--- config.mk ---
export PLATFORM = asap7
export DESIGN_NAME = sequential_unsigned_divider
export DESIGN_NICKNAME = d
export VERILOG_FILES = /design/src/rtl/divider_pkg.sv /design/src/rtl/divider_step.sv /design/src/rtl/sequential_unsigned_divider.sv
export SDC_FILE = /design/constraint.sdc
export NUM_CORES = 1
export LEC_CHECK = 0
export ABC_AREA = 1
export CAP_MARGIN = 20
export CORE_ASPECT_RATIO = 0.5
export CORE_MARGIN = 2
export CORE_UTILIZATION = 62
export CORNER = TC
export CTS_CLUSTER_DIAMETER = 15
export CTS_CLUSTER_SIZE = 10
export DETAILED_ROUTE_END_ITERATION = 10
export DONT_BUFFER_PORTS = 1
export GPL_ROUTABILITY_DRIVEN = 0
export PLACE_DENSITY = 0.8
export SLEW_MARGIN = 25
export SYNTH_ARGS = -nofsm -noshare
export SYNTH_HDL_FRONTEND = slang
export SYNTH_SLANG_ARGS = --single-unit
export TNS_END_PERCENT = 50
--- constraint.sdc ---
# times in ps, capacitances in fF
create_clock -name clk -period 460 [get_ports clk]
set_clock_uncertainty 15 [all_clocks]
set_input_delay 0 -clock clk [delete_from_list [all_inputs] [get_ports clk]]
set_output_delay 0 -clock clk [all_outputs]
set_load 1 [all_outputs]
--- src/rtl/divider_pkg.sv ---
// Shared types and defaults for the sequential unsigned divider.
// Optional feature macro used by the top level: DIVIDER_OVERFLOW_CHECK_EN.
package divider_pkg;

  localparam int DIV_WIDTH_DEFAULT = 16;

  typedef enum logic [1:0] {
    IDLE = 2'd0,
    CALC = 2'd1,
    DONE = 2'd2
  } state_t;

endpackage

--- src/rtl/divider_step.sv ---
// One combinational restoring-division step: shift in a dividend bit,
// trial-subtract the divisor, keep the difference when it does not borrow.
module divider_step
  import divider_pkg::*;
#(
  parameter int WIDTH = DIV_WIDTH_DEFAULT
) (
  input  logic [WIDTH:0]   prem_i,
  input  logic             bit_i,
  input  logic [WIDTH-1:0] divisor_i,
  output logic [WIDTH:0]   prem_o,
  output logic             qbit_o
);

  logic [WIDTH+1:0] shifted;
  logic [WIDTH+2:0] trial;

  assign shifted = {prem_i, bit_i};
  assign trial   = {1'b0, shifted} - {3'b000, divisor_i};
  // A clear sign bit means the shifted remainder covered the divisor.
  assign qbit_o  = ~trial[WIDTH+2];
  assign prem_o  = qbit_o ? (WIDTH+1)'(trial) : (WIDTH+1)'(shifted);

endmodule

--- src/rtl/sequential_unsigned_divider.sv ---
// Multi-cycle 2*WIDTH / WIDTH restoring divider, one quotient bit per cycle.
// Define DIVIDER_OVERFLOW_CHECK_EN to flag overflow / divide-by-zero early.
module sequential_unsigned_divider
  import divider_pkg::*;
#(
  parameter int WIDTH = DIV_WIDTH_DEFAULT
) (
  input  logic               clk,
  input  logic               rst_n,
  input  logic               start,
  input  logic [2*WIDTH-1:0] dividend,
  input  logic [WIDTH-1:0]   divisor,
  output logic               busy,
  output logic               done,
  output logic [WIDTH-1:0]   quotient,
  output logic [WIDTH-1:0]   remainder,
  output logic               div_err,
  output state_t             dbg_state
);

  // Handshake: start is only looked at in IDLE, where it captures both
  // operands on that edge; done pulses for one cycle when quotient,
  // remainder and div_err become valid, and they hold until the next done.

  localparam int CW = $clog2(WIDTH) + 1;
  localparam logic [CW-1:0] LAST_ITER = CW'(WIDTH - 1);

  state_t           state_q, state_d;
  logic [CW-1:0]    cnt_q, cnt_d;
  logic [WIDTH:0]   prem_q, prem_d;
  logic [WIDTH-1:0] shreg_q, shreg_d;
  logic [WIDTH-1:0] dsr_q, dsr_d;
  logic [WIDTH-1:0] quo_q, quo_d;
  logic [WIDTH-1:0] rem_q, rem_d;
  logic             err_q, err_d;

  logic [WIDTH:0]   step_prem;
  logic             step_qbit;
  logic             ovf;

  divider_step #(.WIDTH(WIDTH)) u_step (
    .prem_i    (prem_q),
    .bit_i     (shreg_q[WIDTH-1]),
    .divisor_i (dsr_q),
    .prem_o    (step_prem),
    .qbit_o    (step_qbit)
  );

`ifdef DIVIDER_OVERFLOW_CHECK_EN
  assign ovf = (dividend[2*WIDTH-1:WIDTH] >= divisor);
`else
  assign ovf = 1'b0;
`endif

  always_comb begin
    state_d = state_q;
    cnt_d   = cnt_q;
    prem_d  = prem_q;
    shreg_d = shreg_q;
    dsr_d   = dsr_q;
    quo_d   = quo_q;
    rem_d   = rem_q;
    err_d   = err_q;
    case (state_q)
      IDLE: begin
        if (start) begin
          dsr_d   = divisor;
          prem_d  = {1'b0, dividend[2*WIDTH-1:WIDTH]};
          shreg_d = dividend[WIDTH-1:0];
          cnt_d   = '0;
          if (ovf) begin
            state_d = DONE;
            quo_d   = '1;
            rem_d   = dividend[WIDTH-1:0];
            err_d   = 1'b1;
          end else begin
            state_d = CALC;
          end
        end
      end
      CALC: begin
        // Low dividend bits shift out at the top while quotient bits fill the bottom.
        prem_d  = step_prem;
        shreg_d = {shreg_q[WIDTH-2:0], step_qbit};
        cnt_d   = cnt_q + CW'(1);
        if (cnt_q == LAST_ITER) begin
          state_d = DONE;
          cnt_d   = '0;
          quo_d   = {shreg_q[WIDTH-2:0], step_qbit};
          rem_d   = step_prem[WIDTH-1:0];
          err_d   = 1'b0;
        end
      end
      DONE: state_d = IDLE;
      default: state_d = IDLE;
    endcase
  end

  always_ff @(posedge clk) begin
    if (!rst_n) begin
      state_q <= IDLE;
      cnt_q   <= '0;
      prem_q  <= '0;
      shreg_q <= '0;
      dsr_q   <= '0;
      quo_q   <= '0;
      rem_q   <= '0;
      err_q   <= 1'b0;
    end else begin
      state_q <= state_d;
      cnt_q   <= cnt_d;
      prem_q  <= prem_d;
      shreg_q <= shreg_d;
      dsr_q   <= dsr_d;
      quo_q   <= quo_d;
      rem_q   <= rem_d;
      err_q   <= err_d;
    end
  end

  assign busy      = (state_q == CALC);
  assign done      = (state_q == DONE);
  assign quotient  = quo_q;
  assign remainder = rem_q;
  assign div_err   = err_q;
  assign dbg_state = state_q;

endmodule

==> flow_metrics.env, run 1 <==
export IMPL_outcome="completed"
export IMPL_power_share_switching_pct=40.2
export IMPL_synthDistinctLibCells=29
export IMPL_detailroute_wirelength_m3_mm=1.05
export IMPL_dp_worst_setup_slack_ps=68.4
export IMPL_clock_latency_ps=67
export IMPL_post_cts_setup_buffer_count=0
export IMPL_routed_wl_mm=2.16
export IMPL_reg2reg_slack_ps=9
export IMPL_routedLengthm2_um=726
export IMPL_worst_ir_drop_vdd_v=0.00373
export IMPL_cell_area_after_technology_mapping_um2=83.0
export IMPL_route_detailed_wl_per_inst_um=2.24
export IMPL_initial_cell_density_of_the_core_pct=65.0
export IMPL_fillers=553
export IMPL_detail_route_first_pass_iterations=4
export IMPL_cp_end_kind="flip-flop"
export IMPL_power_leakage_nw=80.8
export IMPL_first_pass_grt_wire_length_mm=3.15
export IMPL_yosys_area_top_type_share_pct=30.9
export IMPL_n_antenna_cell=0
export IMPL_final_min_clock_period_ps=451
export IMPL_critPathCapture="prem_q[14]$_SDFFE_PN0P_"
export IMPL_placeableCoreArea_um2=128
export IMPL_worst_r2r_endpoint="prem_q[14]$_SDFFE_PN0P_"
export IMPL_final_setup_worst_slack_ps=8.84
export IMPL_tritoncts="done"
export IMPL_power_switching_w=0.000309
export IMPL_regToRegStartpoint="dsr_q[0]$_SDFFE_PN0P_"
export IMPL_place_detailed_instances=755
export IMPL_drc=0
export IMPL_ratio_of_cells_with_drive_above_1_in_the_final_layout_pct=34.1
export IMPL_unrepaired_setup_endpoints_after_global_routing="no"
export IMPL_postSynth_topFlopCell="DFFHQNx1_ASAP7_75t_R"
export IMPL_dr_total_vias=7082
export IMPL_power_density_nw_per_um2=7730
export IMPL_maxCapViolCount=0
export IMPL_clkPwrFrac_pct=20.6
export IMPL_count_leader_synth="INVx1_ASAP7_75t_R"
export IMPL_sequential_power_share_pct=33.6
export IMPL_final_setup_tns_ps=0
export IMPL_clockBufferDepth=2
export IMPL_synth_seq_area_share_pct=30.9
export IMPL_synthTopCellsByArea="DFFHQNx1_ASAP7_75t_R 31%, NOR2x1_ASAP7_75t_R 9.1%, AOI21x1_ASAP7_75t_R 9.0%"
export IMPL_timing_final_setup_violations=0
export IMPL_hpwl_mm=1.37
export IMPL_cts_hold_fix_buffers=155
export IMPL_detail_route_antenna_nets=0
export IMPL_grt_pass1_vias=6310
export IMPL_synthesis_warning_total=1
export IMPL_slew_headroom_pct=42.8
export IMPL_clk_transition_reported_paths_ps=31
export IMPL_critical_path_data_required_time_ps=509
export IMPL_routed_via_density=7.34
export IMPL_worstMarginPinSlew_ps=183
export IMPL_globalRouteOverflowTotal=0
export IMPL_crit_path_start="dsr_q[0]$_SDFFE_PN0P_"
export IMPL_die_span_x_um=20.4
export IMPL_finalHoldViolCount=0
export IMPL_grtUsageTotal_pct=9.70
export IMPL_internal_power_w=0.000459
export IMPL_grt_start_max_net_pins=45
export IMPL_timing_hold_worst_class="in -> reg"
export IMPL_synth_seq_cells=88
export IMPL_reg2reg_path_depth=15
export IMPL_post_route_period_util_pct=98.1
export IMPL_rows=29
export IMPL_finalPower_w=0.000768
export IMPL_worst_ep_arrival_time_ps=500
export IMPL_design_die_area_um2=248
export IMPL_worst_setup_path_type="reg -> reg"
export IMPL_syn_instance_count=723
export IMPL_length_of_routed_m4_wiring_um=306
export IMPL_finalNonFillerCells=965
export IMPL_tritoncts_num_buffers=9
export IMPL_synth_cells_most_frequent="135 x INVx1_ASAP7_75t_R, 88 x DFFHQNx1_ASAP7_75t_R, 86 x NOR2x1_ASAP7_75t_R"
export IMPL_clock_tree_root_cell="BUFx4_ASAP7_75t_R"
export IMPL_initialDrtViolationCount=203
export IMPL_ys_async_sr_fraction_pct=0
export IMPL_pwr_share_comb_pct=45.8
export IMPL_synth_area_per_cell_um2=0.115
export IMPL_syn2layout_area_growth_pct=19.7
export IMPL_slew_viol_final=0
export IMPL_chipHeight_um=12.2
export IMPL_final_util_pct=77.9
export IMPL_worst_setup_path_start_kind="flip-flop"
export IMPL_boundaryPins=88
export IMPL_syn_num_nets=775
export IMPL_cts_max_level=3
export IMPL_cts_resized=0
export IMPL_final_net_count=955
export IMPL_maxClockFrequency_mhz=2220
export IMPL_critPathMaxFanout=11
export IMPL_synth_largest_area_cell="DFFHQNx1_ASAP7_75t_R"
export IMPL_io_buffers=0
export IMPL_cts_sinks=88
-- how the worst min path moves through the flow --
stage                             from                       to  slack, ps  cells past startpoint
after floorplan           dividend[31]  prem_q[15]$_SDFFE_PN0P_         -6                      2
after global placement    dividend[31]  prem_q[15]$_SDFFE_PN0P_         -5                      2
after detailed placement   dividend[0]  shreg_q[0]$_SDFFE_PN0P_         -5                      2
after CTS                 dividend[20]   prem_q[4]$_SDFFE_PN0P_        -56                      3
after global routing      dividend[29]  prem_q[13]$_SDFFE_PN0P_          1                      7
final                     dividend[18]   prem_q[2]$_SDFFE_PN0P_          1                      7
-- metal layers --
layer / vias up / global-route usage (%) / part of all wire (%)
M1: 2680 / - / -
M2: 3732 / 21.4 / 34
M3: 582 / 19.6 / 48
M4: 88 / 3.91 / 14
M5: 0 / 2.00 / 3.7
M6: 0 / 0 / 0
M7: - / 0 / 0
-- cell type report --
class                   instances  area, um^2  area share (%)
flip-flops and latches         88        25.7            25.8
clock inverters                 4       0.787           0.792
clock buffers                  11        1.56            1.57
inverters                     138        6.08            6.12
tie cells                       1      0.0437          0.0440
well taps                      58        1.69            1.70
multi-input cells             458        48.2            48.4
repair buffers                207        15.4            15.5
-- kinds of logic (layout without fill, tap and decap cells) --
family / after synthesis / after routing / synth area share [%]
AOI/OAI and AO/OA: 245 / 245 / 32.2
and+or+nand+nor: 184 / 184 / 20.1
buffers and inverters: 176 / 360 / 11.1
DFF: 88 / 88 / 30.9
xor gates and xnor gates: 28 / 28 / 5.41
adders and majority gates: 1 / 1 / 0.246
other: 1 / 1 / 0.0527
-- power by group through the flow --
stage               clock network (W)  logic (W)  registers [W]
global placement                    0   0.000296       0.000267
finish                       0.000158   0.000352       0.000258
detailed placement                  0   0.000297       0.000267
CTS                          0.000156   0.000333       0.000258
floorplan                           0   0.000275       0.000263
global route                 0.000166   0.000363       0.000259
-- placed cells by master (no fill, tap or decap), drive strengths merged, types with 6 or more instances in the layout --
cell      n
NAND3     6
BUF     218
AND2     16
INV     140
AND3     12
OA21      9
AO22     11
XOR2     17
DFFHQN   88
NAND2    54
OAI21    42
AOI21    64
OR3       6
OA211    28
XNOR2    11
AO21     79
NOR2     88
-- flip-flops by register name (all words and copies together) (netlist names) --
signal,count
shreg_q,16
quotient,16
cnt_q,5
dsr_q,16
prem_q,17
remainder,16
dbg_state,2
-- stage by stage --
stage	cell area [um^2]	hold slack, ps
2_1_floorplan	83.0	-6.09
3_3_place_gp	82.6	-4.59
3_5_place_dp	82.9	-4.83
4_1_cts	96.5	-56.4
5_1_grt	99.4	1.31
6_report	99.4	1.23
-- worst max-delay path, cell delays in order, from the launching register on --
cell and delay [ps]:
DFFHQNx1_ASAP7_75t_R 61, INVx1_ASAP7_75t_R 20, NAND2x1_ASAP7_75t_R 17, INVx1_ASAP7_75t_R 21, FAx1_ASAP7_75t_R 33, NAND3x1_ASAP7_75t_R 40, INVx1_ASAP7_75t_R 17, OAI21x1_ASAP7_75t_R 17
OAI21x1_ASAP7_75t_R 13, AOI21x1_ASAP7_75t_R 51, BUFx3_ASAP7_75t_R 44, AOI21x1_ASAP7_75t_R 19, OAI21x1_ASAP7_75t_R 16, BUFx2_ASAP7_75t_R 21, AOI21x1_ASAP7_75t_R 9, BUFx2_ASAP7_75t_R 28
Note: power is estimated with default switching activity, not from simulation.
==> run 2: changes to the inputs <==
--- a/config.mk
+++ b/config.mk
@@ -5,18 +5,17 @@
 export SDC_FILE = /design/constraint.sdc
 export NUM_CORES = 1
 export LEC_CHECK = 0
-export ABC_AREA = 1
+export BUFFER_PORTS_ARGS = -buffer_cell BUFx4_ASAP7_75t_R
 export CAP_MARGIN = 20
 export CORE_ASPECT_RATIO = 0.5
 export CORE_MARGIN = 2
-export CORE_UTILIZATION = 62
+export CORE_UTILIZATION = 44
 export CORNER = TC
 export CTS_CLUSTER_DIAMETER = 15
 export CTS_CLUSTER_SIZE = 10
 export DETAILED_ROUTE_END_ITERATION = 10
-export DONT_BUFFER_PORTS = 1
 export GPL_ROUTABILITY_DRIVEN = 0
-export PLACE_DENSITY = 0.8
+export PLACE_DENSITY = 0.66
 export SLEW_MARGIN = 25
 export SYNTH_ARGS = -nofsm -noshare
 export SYNTH_HDL_FRONTEND = slang
==> flow_metrics.env, run 2 <==
export IMPL_design_die_area_um2=292
export IMPL_grt_start_max_net_pins=77
export IMPL_detail_route_antenna_nets=0
export IMPL_cp_end_kind="flip-flop"
export IMPL_power_density_nw_per_um2=7680
export IMPL_chipHeight_um=13.1
export IMPL_finalInstanceArea_um2=92.5
export IMPL_finalPower_w=0.000710
export IMPL_grtUsageTotal_pct=7.08
export IMPL_final_net_count=816
export IMPL_synth_largest_area_cell="DFFHQNx1_ASAP7_75t_R"
export IMPL_clk_transition_reported_paths_ps=31
export IMPL_initial_cell_density_of_the_core_pct=45.3
export IMPL_ratio_of_cells_with_drive_above_1_in_the_final_layout_pct=51.2
export IMPL_first_pass_grt_wire_length_mm=2.77
export IMPL_final_setup_tns_ps=0
export IMPL_synth_cells_most_frequent="94 x INVx1_ASAP7_75t_R, 88 x DFFHQNx1_ASAP7_75t_R, 86 x OA211x2_ASAP7_75t_R"
export IMPL_critPathMaxFanout=16
export IMPL_routedLengthm2_um=746
export IMPL_rows=33
export IMPL_detail_route_first_pass_iterations=3
export IMPL_worst_ir_drop_vdd_v=0.00215
export IMPL_cts_max_level=3
export IMPL_maxCapViolCount=0
export IMPL_worst_setup_path_start_kind="flip-flop"
export IMPL_grt_pass1_vias=5467
export IMPL_tritoncts="done"
export IMPL_dp_worst_setup_slack_ps=31.9
export IMPL_max_flop_register="prem_q"
export IMPL_die_span_x_um=22.2
export IMPL_boundaryPins=88
export IMPL_syn_instance_count=589
export IMPL_routed_wl_mm=1.76
export IMPL_yosys_area_top_type_share_pct=35.0
export IMPL_final_setup_worst_slack_ps=27.3
export IMPL_synth_area_per_cell_um2=0.124
export IMPL_timing_final_setup_violations=0
export IMPL_final_min_clock_period_ps=433
export IMPL_flip_flop_count_of_the_largest_register_all_copies_and_words_added=17
export IMPL_synthDistinctLibCells=34
export IMPL_syn_num_nets=641
export IMPL_synthTopCellsByArea="DFFHQNx1_ASAP7_75t_R 35%, OA211x2_ASAP7_75t_R 14%, AO21x1_ASAP7_75t_R 7.8%"
export IMPL_power_leakage_nw=85.9
export IMPL_finalHoldViolCount=0
export IMPL_synth_seq_area_share_pct=35.0
export IMPL_outcome="completed"
export IMPL_placeableCoreArea_um2=162
export IMPL_drc=0
export IMPL_worst_ep_arrival_time_ps=482
export IMPL_cts_sinks=88
export IMPL_worstMarginPinSlew_ps=208
export IMPL_synthesis_warning_total=1
export IMPL_globalRouteOverflowTotal=0
export IMPL_count_leader_synth="INVx1_ASAP7_75t_R"
export IMPL_ys_async_sr_fraction_pct=0
export IMPL_cell_area_after_technology_mapping_um2=73.3
export IMPL_critical_path_data_required_time_ps=509
export IMPL_detailroute_wirelength_m3_um=828
export IMPL_postSynth_topFlopCell="DFFHQNx1_ASAP7_75t_R"
export IMPL_mostFrequentLayoutCells="111 x BUFx2_ASAP7_75t_R, 95 x BUFx4_ASAP7_75t_R, 93 x INVx1_ASAP7_75t_R"
export IMPL_slew_headroom_pct=35.0
export IMPL_tritoncts_num_buffers=9
export IMPL_clockBufferDepth=2
export IMPL_maxClockFrequency_mhz=2310
export IMPL_slew_viol_final=0
export IMPL_synth_seq_cells=88
export IMPL_clock_latency_ps=66
export IMPL_io_buffers=86
export IMPL_initialDrtViolationCount=118
export IMPL_syn2layout_area_growth_pct=26.2
export IMPL_dr_total_vias=5988
export IMPL_routed_via_density=7.18
export IMPL_hpwl_mm=1.20
export IMPL_post_route_period_util_pct=94.1
export IMPL_unrepaired_setup_endpoints_after_global_routing="no"
export IMPL_worst_setup_path_type="reg -> reg"
export IMPL_clock_tree_root_cell="BUFx4_ASAP7_75t_R"
export IMPL_post_dp_cell_area_um2=81.6
export IMPL_layout_commonest_cell="BUFx2_ASAP7_75t_R"
export IMPL_route_detailed_wl_per_inst_um=2.11
export IMPL_length_of_routed_m4_wiring_um=135
export IMPL_n_antenna_cell=0
export IMPL_timing_hold_worst_class="in -> reg"
==> run 2: cell count changes after synthesis, moves of 15 or more <==
cell,previous run,this run
NOR2x1_ASAP7_75t_R,86,4
AOI21x1_ASAP7_75t_R,64,2
OA211x2_ASAP7_75t_R,28,86
INVx1_ASAP7_75t_R,135,94
OAI21x1_ASAP7_75t_R,42,6
AND2x2_ASAP7_75t_R,16,31
AOI211x1_ASAP7_75t_R,0,15
==> run 2: final cells by class <==
type                    count  area, um^2
fillers                   913        69.2
multi-input cells         364        40.3
flip-flops and latches     88        25.7
repair buffers            206        17.7
inverters                  94        4.13
clock buffers              13        2.43
well taps                  66        1.92
clock inverters             2       0.219
tie cells                   1      0.0437
==> run 2: per-layer routing <==
layer	global-route usage (%)	part of all wire, %	up-vias
M3	14.1	47	310
M1	-	-	2341
M4	2.18	7.7	72
M5	1.52	2.7	0
M2	16.5	42	3265
M6	0	0	0
M7	0	0	-
==> run 2: worst paths after layout <==
check	from	endpoint	slack, ps	cells past startpoint
worst max-delay path	dsr_q[0]$_SDFFE_PN0P_	prem_q[0]$_SDFFE_PN0P_	27	14
worst min-delay path	dividend[13]	shreg_q[13]$_SDFFE_PN0P_	0.7	6
worst max register to register	dsr_q[0]$_SDFFE_PN0P_	prem_q[0]$_SDFFE_PN0P_	27	14
worst min register to register	shreg_q[3]$_SDFFE_PN0P_	shreg_q[4]$_SDFFE_PN0P_	42	1
==> run 2: cells by family (layout without fill, tap and decap cells) <==
| logic type | Yosys count | in the layout | synth area share, % |
|---|---|---|---|
| flops | 88 | 88 | 35.0 |
| buf+inv | 136 | 315 | 9.87 |
| compound gates | 211 | 211 | 32.4 |
| simple gates | 110 | 110 | 13.2 |
| xor+xnor | 34 | 34 | 7.70 |
| other cells | 1 | 1 | 0.0597 |
| fa+ha+maj | 9 | 9 | 1.71 |
==> run 2: metrics by stage <==
stage	hold WS (ps)	util (%)	instances
after global placement	28.2	50.5	707
after floorplan	4.40	-	589
after global routing	0.0243	57.2	834
final	0.746	57.2	834
after detailed placement	28.4	50.5	707
after CTS	0.564	57.0	831
==> run 2: what timing repair did <==
action | 4_1_cts | 5_1_grt
setup buffers | 0 | 1
resized for setup | 0 | 0
hold endpoints to repair | 52 | 2
endpoints found under the setup margin | 0 | 1
hold buffers | 109 | 2
==> run 2: power by group <==
part	internal [W]	switching, W	total (W)
Combinational	0.000142	0.000110	0.000253
Clock	0.000112	0.0000859	0.000198
Sequential	0.000243	0.0000167	0.000260
Total	0.000497	0.000213	0.000710
==> run 2: worst max-delay path, stage by stage, from the launching register on <==
cell and delay [ps]:
DFFHQNx1_ASAP7_75t_R 54, INVx1_ASAP7_75t_R 18, AND2x2_ASAP7_75t_R 26, FAx1_ASAP7_75t_R 29, INVx1_ASAP7_75t_R 17, MAJx2_ASAP7_75t_R 32, AO221x1_ASAP7_75t_R 30, AND2x2_ASAP7_75t_R 27
OA21x2_ASAP7_75t_R 28, OAI21x1_ASAP7_75t_R 17, BUFx6f_ASAP7_75t_R 27, AND2x2_ASAP7_75t_R 25, XNOR2x2_ASAP7_75t_R 35, AO22x2_ASAP7_75t_R 26, BUFx2_ASAP7_75t_R 19
==> run 3: changes to the inputs <==
--- a/config.mk
+++ b/config.mk
@@ -5,6 +5,7 @@
 export SDC_FILE = /design/constraint.sdc
 export NUM_CORES = 1
 export LEC_CHECK = 0
+export ABC_AREA = 1
 export BUFFER_PORTS_ARGS = -buffer_cell BUFx4_ASAP7_75t_R
 export CAP_MARGIN = 20
 export CORE_ASPECT_RATIO = 0.5
@@ -15,7 +16,7 @@
 export CTS_CLUSTER_SIZE = 10
 export DETAILED_ROUTE_END_ITERATION = 10
 export GPL_ROUTABILITY_DRIVEN = 0
-export PLACE_DENSITY = 0.66
+export PLACE_DENSITY = 0.65
 export SLEW_MARGIN = 25
 export SYNTH_ARGS = -nofsm -noshare
 export SYNTH_HDL_FRONTEND = slang
==> flow_metrics.env, run 3 (synthesis results as in run 1) <==
export IMPL_dr_total_vias=6590
export IMPL_maxClockFrequency_mhz=2400
export IMPL_n_antenna_cell=0
export IMPL_ratio_of_cells_with_drive_above_1_in_the_final_layout_pct=35.0
export IMPL_design_die_area_um2=321
export IMPL_critPathMaxFanout=13
export IMPL_hpwl_mm=1.44
export IMPL_tritoncts_num_buffers=9
export IMPL_min_delay_startpoint="divisor[9]"
export IMPL_max_flop_register="prem_q"
export IMPL_detail_route_first_pass_iterations=4
export IMPL_mostFrequentLayoutCells="134 x INVx1_ASAP7_75t_R, 123 x BUFx2_ASAP7_75t_R, 95 x BUFx4_ASAP7_75t_R"
export IMPL_finalHoldViolCount=0
export IMPL_routedLengthm2_um=839
export IMPL_slew_headroom_pct=36.6
export IMPL_worst_setup_path_type="reg -> reg"
export IMPL_final_setup_tns_ps=0
export IMPL_finalNonFillerCells=989
export IMPL_slew_viol_final=0
export IMPL_reg2reg_path_depth=12
export IMPL_grtUsageTotal_pct=7.26
export IMPL_die_span_x_um=23.4
export IMPL_cts_max_level=3
export IMPL_detail_route_antenna_nets=0
export IMPL_cp_end_kind="flip-flop"
export IMPL_final_net_count=966
export IMPL_cts_sinks=88
export IMPL_reg2reg_slack_ps=43
export IMPL_grt_start_max_net_pins=46
export IMPL_worst_ep_arrival_time_ps=468
export IMPL_initialDrtViolationCount=97
export IMPL_critical_path_data_required_time_ps=511
export IMPL_clk_transition_reported_paths_ps=31
export IMPL_clockBufferDepth=2
export IMPL_flip_flop_count_of_the_largest_register_all_copies_and_words_added=17
export IMPL_layout_commonest_cell="INVx1_ASAP7_75t_R"
export IMPL_length_of_routed_m4_wiring_um=176
export IMPL_route_detailed_wl_per_inst_um=1.95
export IMPL_routed_via_density=6.66
export IMPL_outcome="completed"
export IMPL_regToRegStartpoint="dsr_q[1]$_SDFFE_PN0P_"
export IMPL_final_setup_worst_slack_ps=43.2
export IMPL_globalRouteOverflowTotal=0
export IMPL_power_density_nw_per_um2=7250
export IMPL_initial_cell_density_of_the_core_pct=45.5
export IMPL_clock_latency_ps=67
export IMPL_post_route_period_util_pct=90.6
export IMPL_final_util_pct=56.4
export IMPL_worst_r2r_endpoint="prem_q[15]$_SDFFE_PN0P_"
export IMPL_tritoncts="done"
export IMPL_unrepaired_setup_endpoints_after_global_routing="no"
export IMPL_timing_final_setup_violations=0
export IMPL_grt_pass1_vias=6110
export IMPL_chipHeight_um=13.7
export IMPL_power_leakage_nw=88.4
export IMPL_whs_endpoint="dsr_q[9]$_SDFFE_PN0P_"
export IMPL_routed_wl_mm=1.93
export IMPL_final_min_clock_period_ps=417
export IMPL_syn2layout_area_growth_pct=24.0
export IMPL_crit_path_start="dsr_q[1]$_SDFFE_PN0P_"
export IMPL_timing_hold_worst_class="in -> reg"
export IMPL_place_detailed_instances=851
export IMPL_detailroute_wirelength_m3_um=849
export IMPL_maxCapViolCount=0
export IMPL_worst_setup_path_start_kind="flip-flop"
export IMPL_timing_hold_worst_path_depth=6
export IMPL_worstMarginPinSlew_ps=203
export IMPL_drc=0
export IMPL_placeableCoreArea_um2=183
export IMPL_clock_tree_root_cell="BUFx4_ASAP7_75t_R"
export IMPL_dp_worst_setup_slack_ps=69.5
export IMPL_rows=35
export IMPL_worst_ir_drop_vdd_v=0.00280
export IMPL_boundaryPins=88
export IMPL_io_buffers=86
export IMPL_first_pass_grt_wire_length_mm=3.08
## run 3: through the flow
step	power [W]	cell area [um^2]	hold WS, ps
2_1_floorplan	0.000538	83.0	-6.09
3_3_place_gp	0.000578	91.7	21.1
3_5_place_dp	0.000579	91.7	21.2
4_1_cts	0.000750	103	1.97
5_1_grt	0.000774	103	0.864
6_report	0.000747	103	3.91
## run 3: area by class of cell
cell class / instances / area, um^2
fill: 981 / 79.7
multi-input combinational: 458 / 48.2
sequential: 88 / 25.7
timing repair buffer: 218 / 18.6
inverter: 138 / 6.09
tap: 70 / 2.04
clock buffer: 11 / 1.43
clock inverter: 5 / 0.962
tie: 1 / 0.0437
## run 3: what timing repair did
item	CTS	global route
gates resized for setup	0	0
setup buffers	0	0
endpoints found under the hold margin	61	0
hold buffers	122	0
## run 3: power by group
| group | internal [W] | switching [W] | leakage (nW) |
|---|---|---|---|
| sequential | 0.000242 | 0.0000162 | 19.6 |
| clock | 0.0000666 | 0.0000903 | 2.54 |
| combinational | 0.000140 | 0.000192 | 66.2 |
## run 3: critical path, stage by stage, from the launching register on
cell and delay, ps:
DFFHQNx1_ASAP7_75t_R 75, INVx1_ASAP7_75t_R 35, FAx1_ASAP7_75t_R 38, NAND3x1_ASAP7_75t_R 38, INVx1_ASAP7_75t_R 15, OAI21x1_ASAP7_75t_R 16, OAI21x1_ASAP7_75t_R 12, AOI21x1_ASAP7_75t_R 57
BUFx3_ASAP7_75t_R 43, AOI21x1_ASAP7_75t_R 16, OAI21x1_ASAP7_75t_R 16, AOI21x1_ASAP7_75t_R 11, BUFx2_ASAP7_75t_R 27
## run 3: worst max-delay path by stage
stage | to | cells past startpoint
after CTS | prem_q[15]$_SDFFE_PN0P_ | 12
after global routing | prem_q[15]$_SDFFE_PN0P_ | 12
final | prem_q[15]$_SDFFE_PN0P_ | 12
after floorplan | remainder[9]$_SDFFE_PN0P_ | 10
after global placement | dbg_state[0]$_SDFFE_PN0P_ | 5
after detailed placement | dbg_state[0]$_SDFFE_PN0P_ | 5
## run 3: layer usage
metal	up-vias	part of all wire, %	GRT usage [%]
M7	-	0	0
M6	0	0	0
M5	0	3.3	1.82
M4	67	9.1	2.02
M3	332	44	13.4
M2	3488	44	18.0
M1	2703	-	-
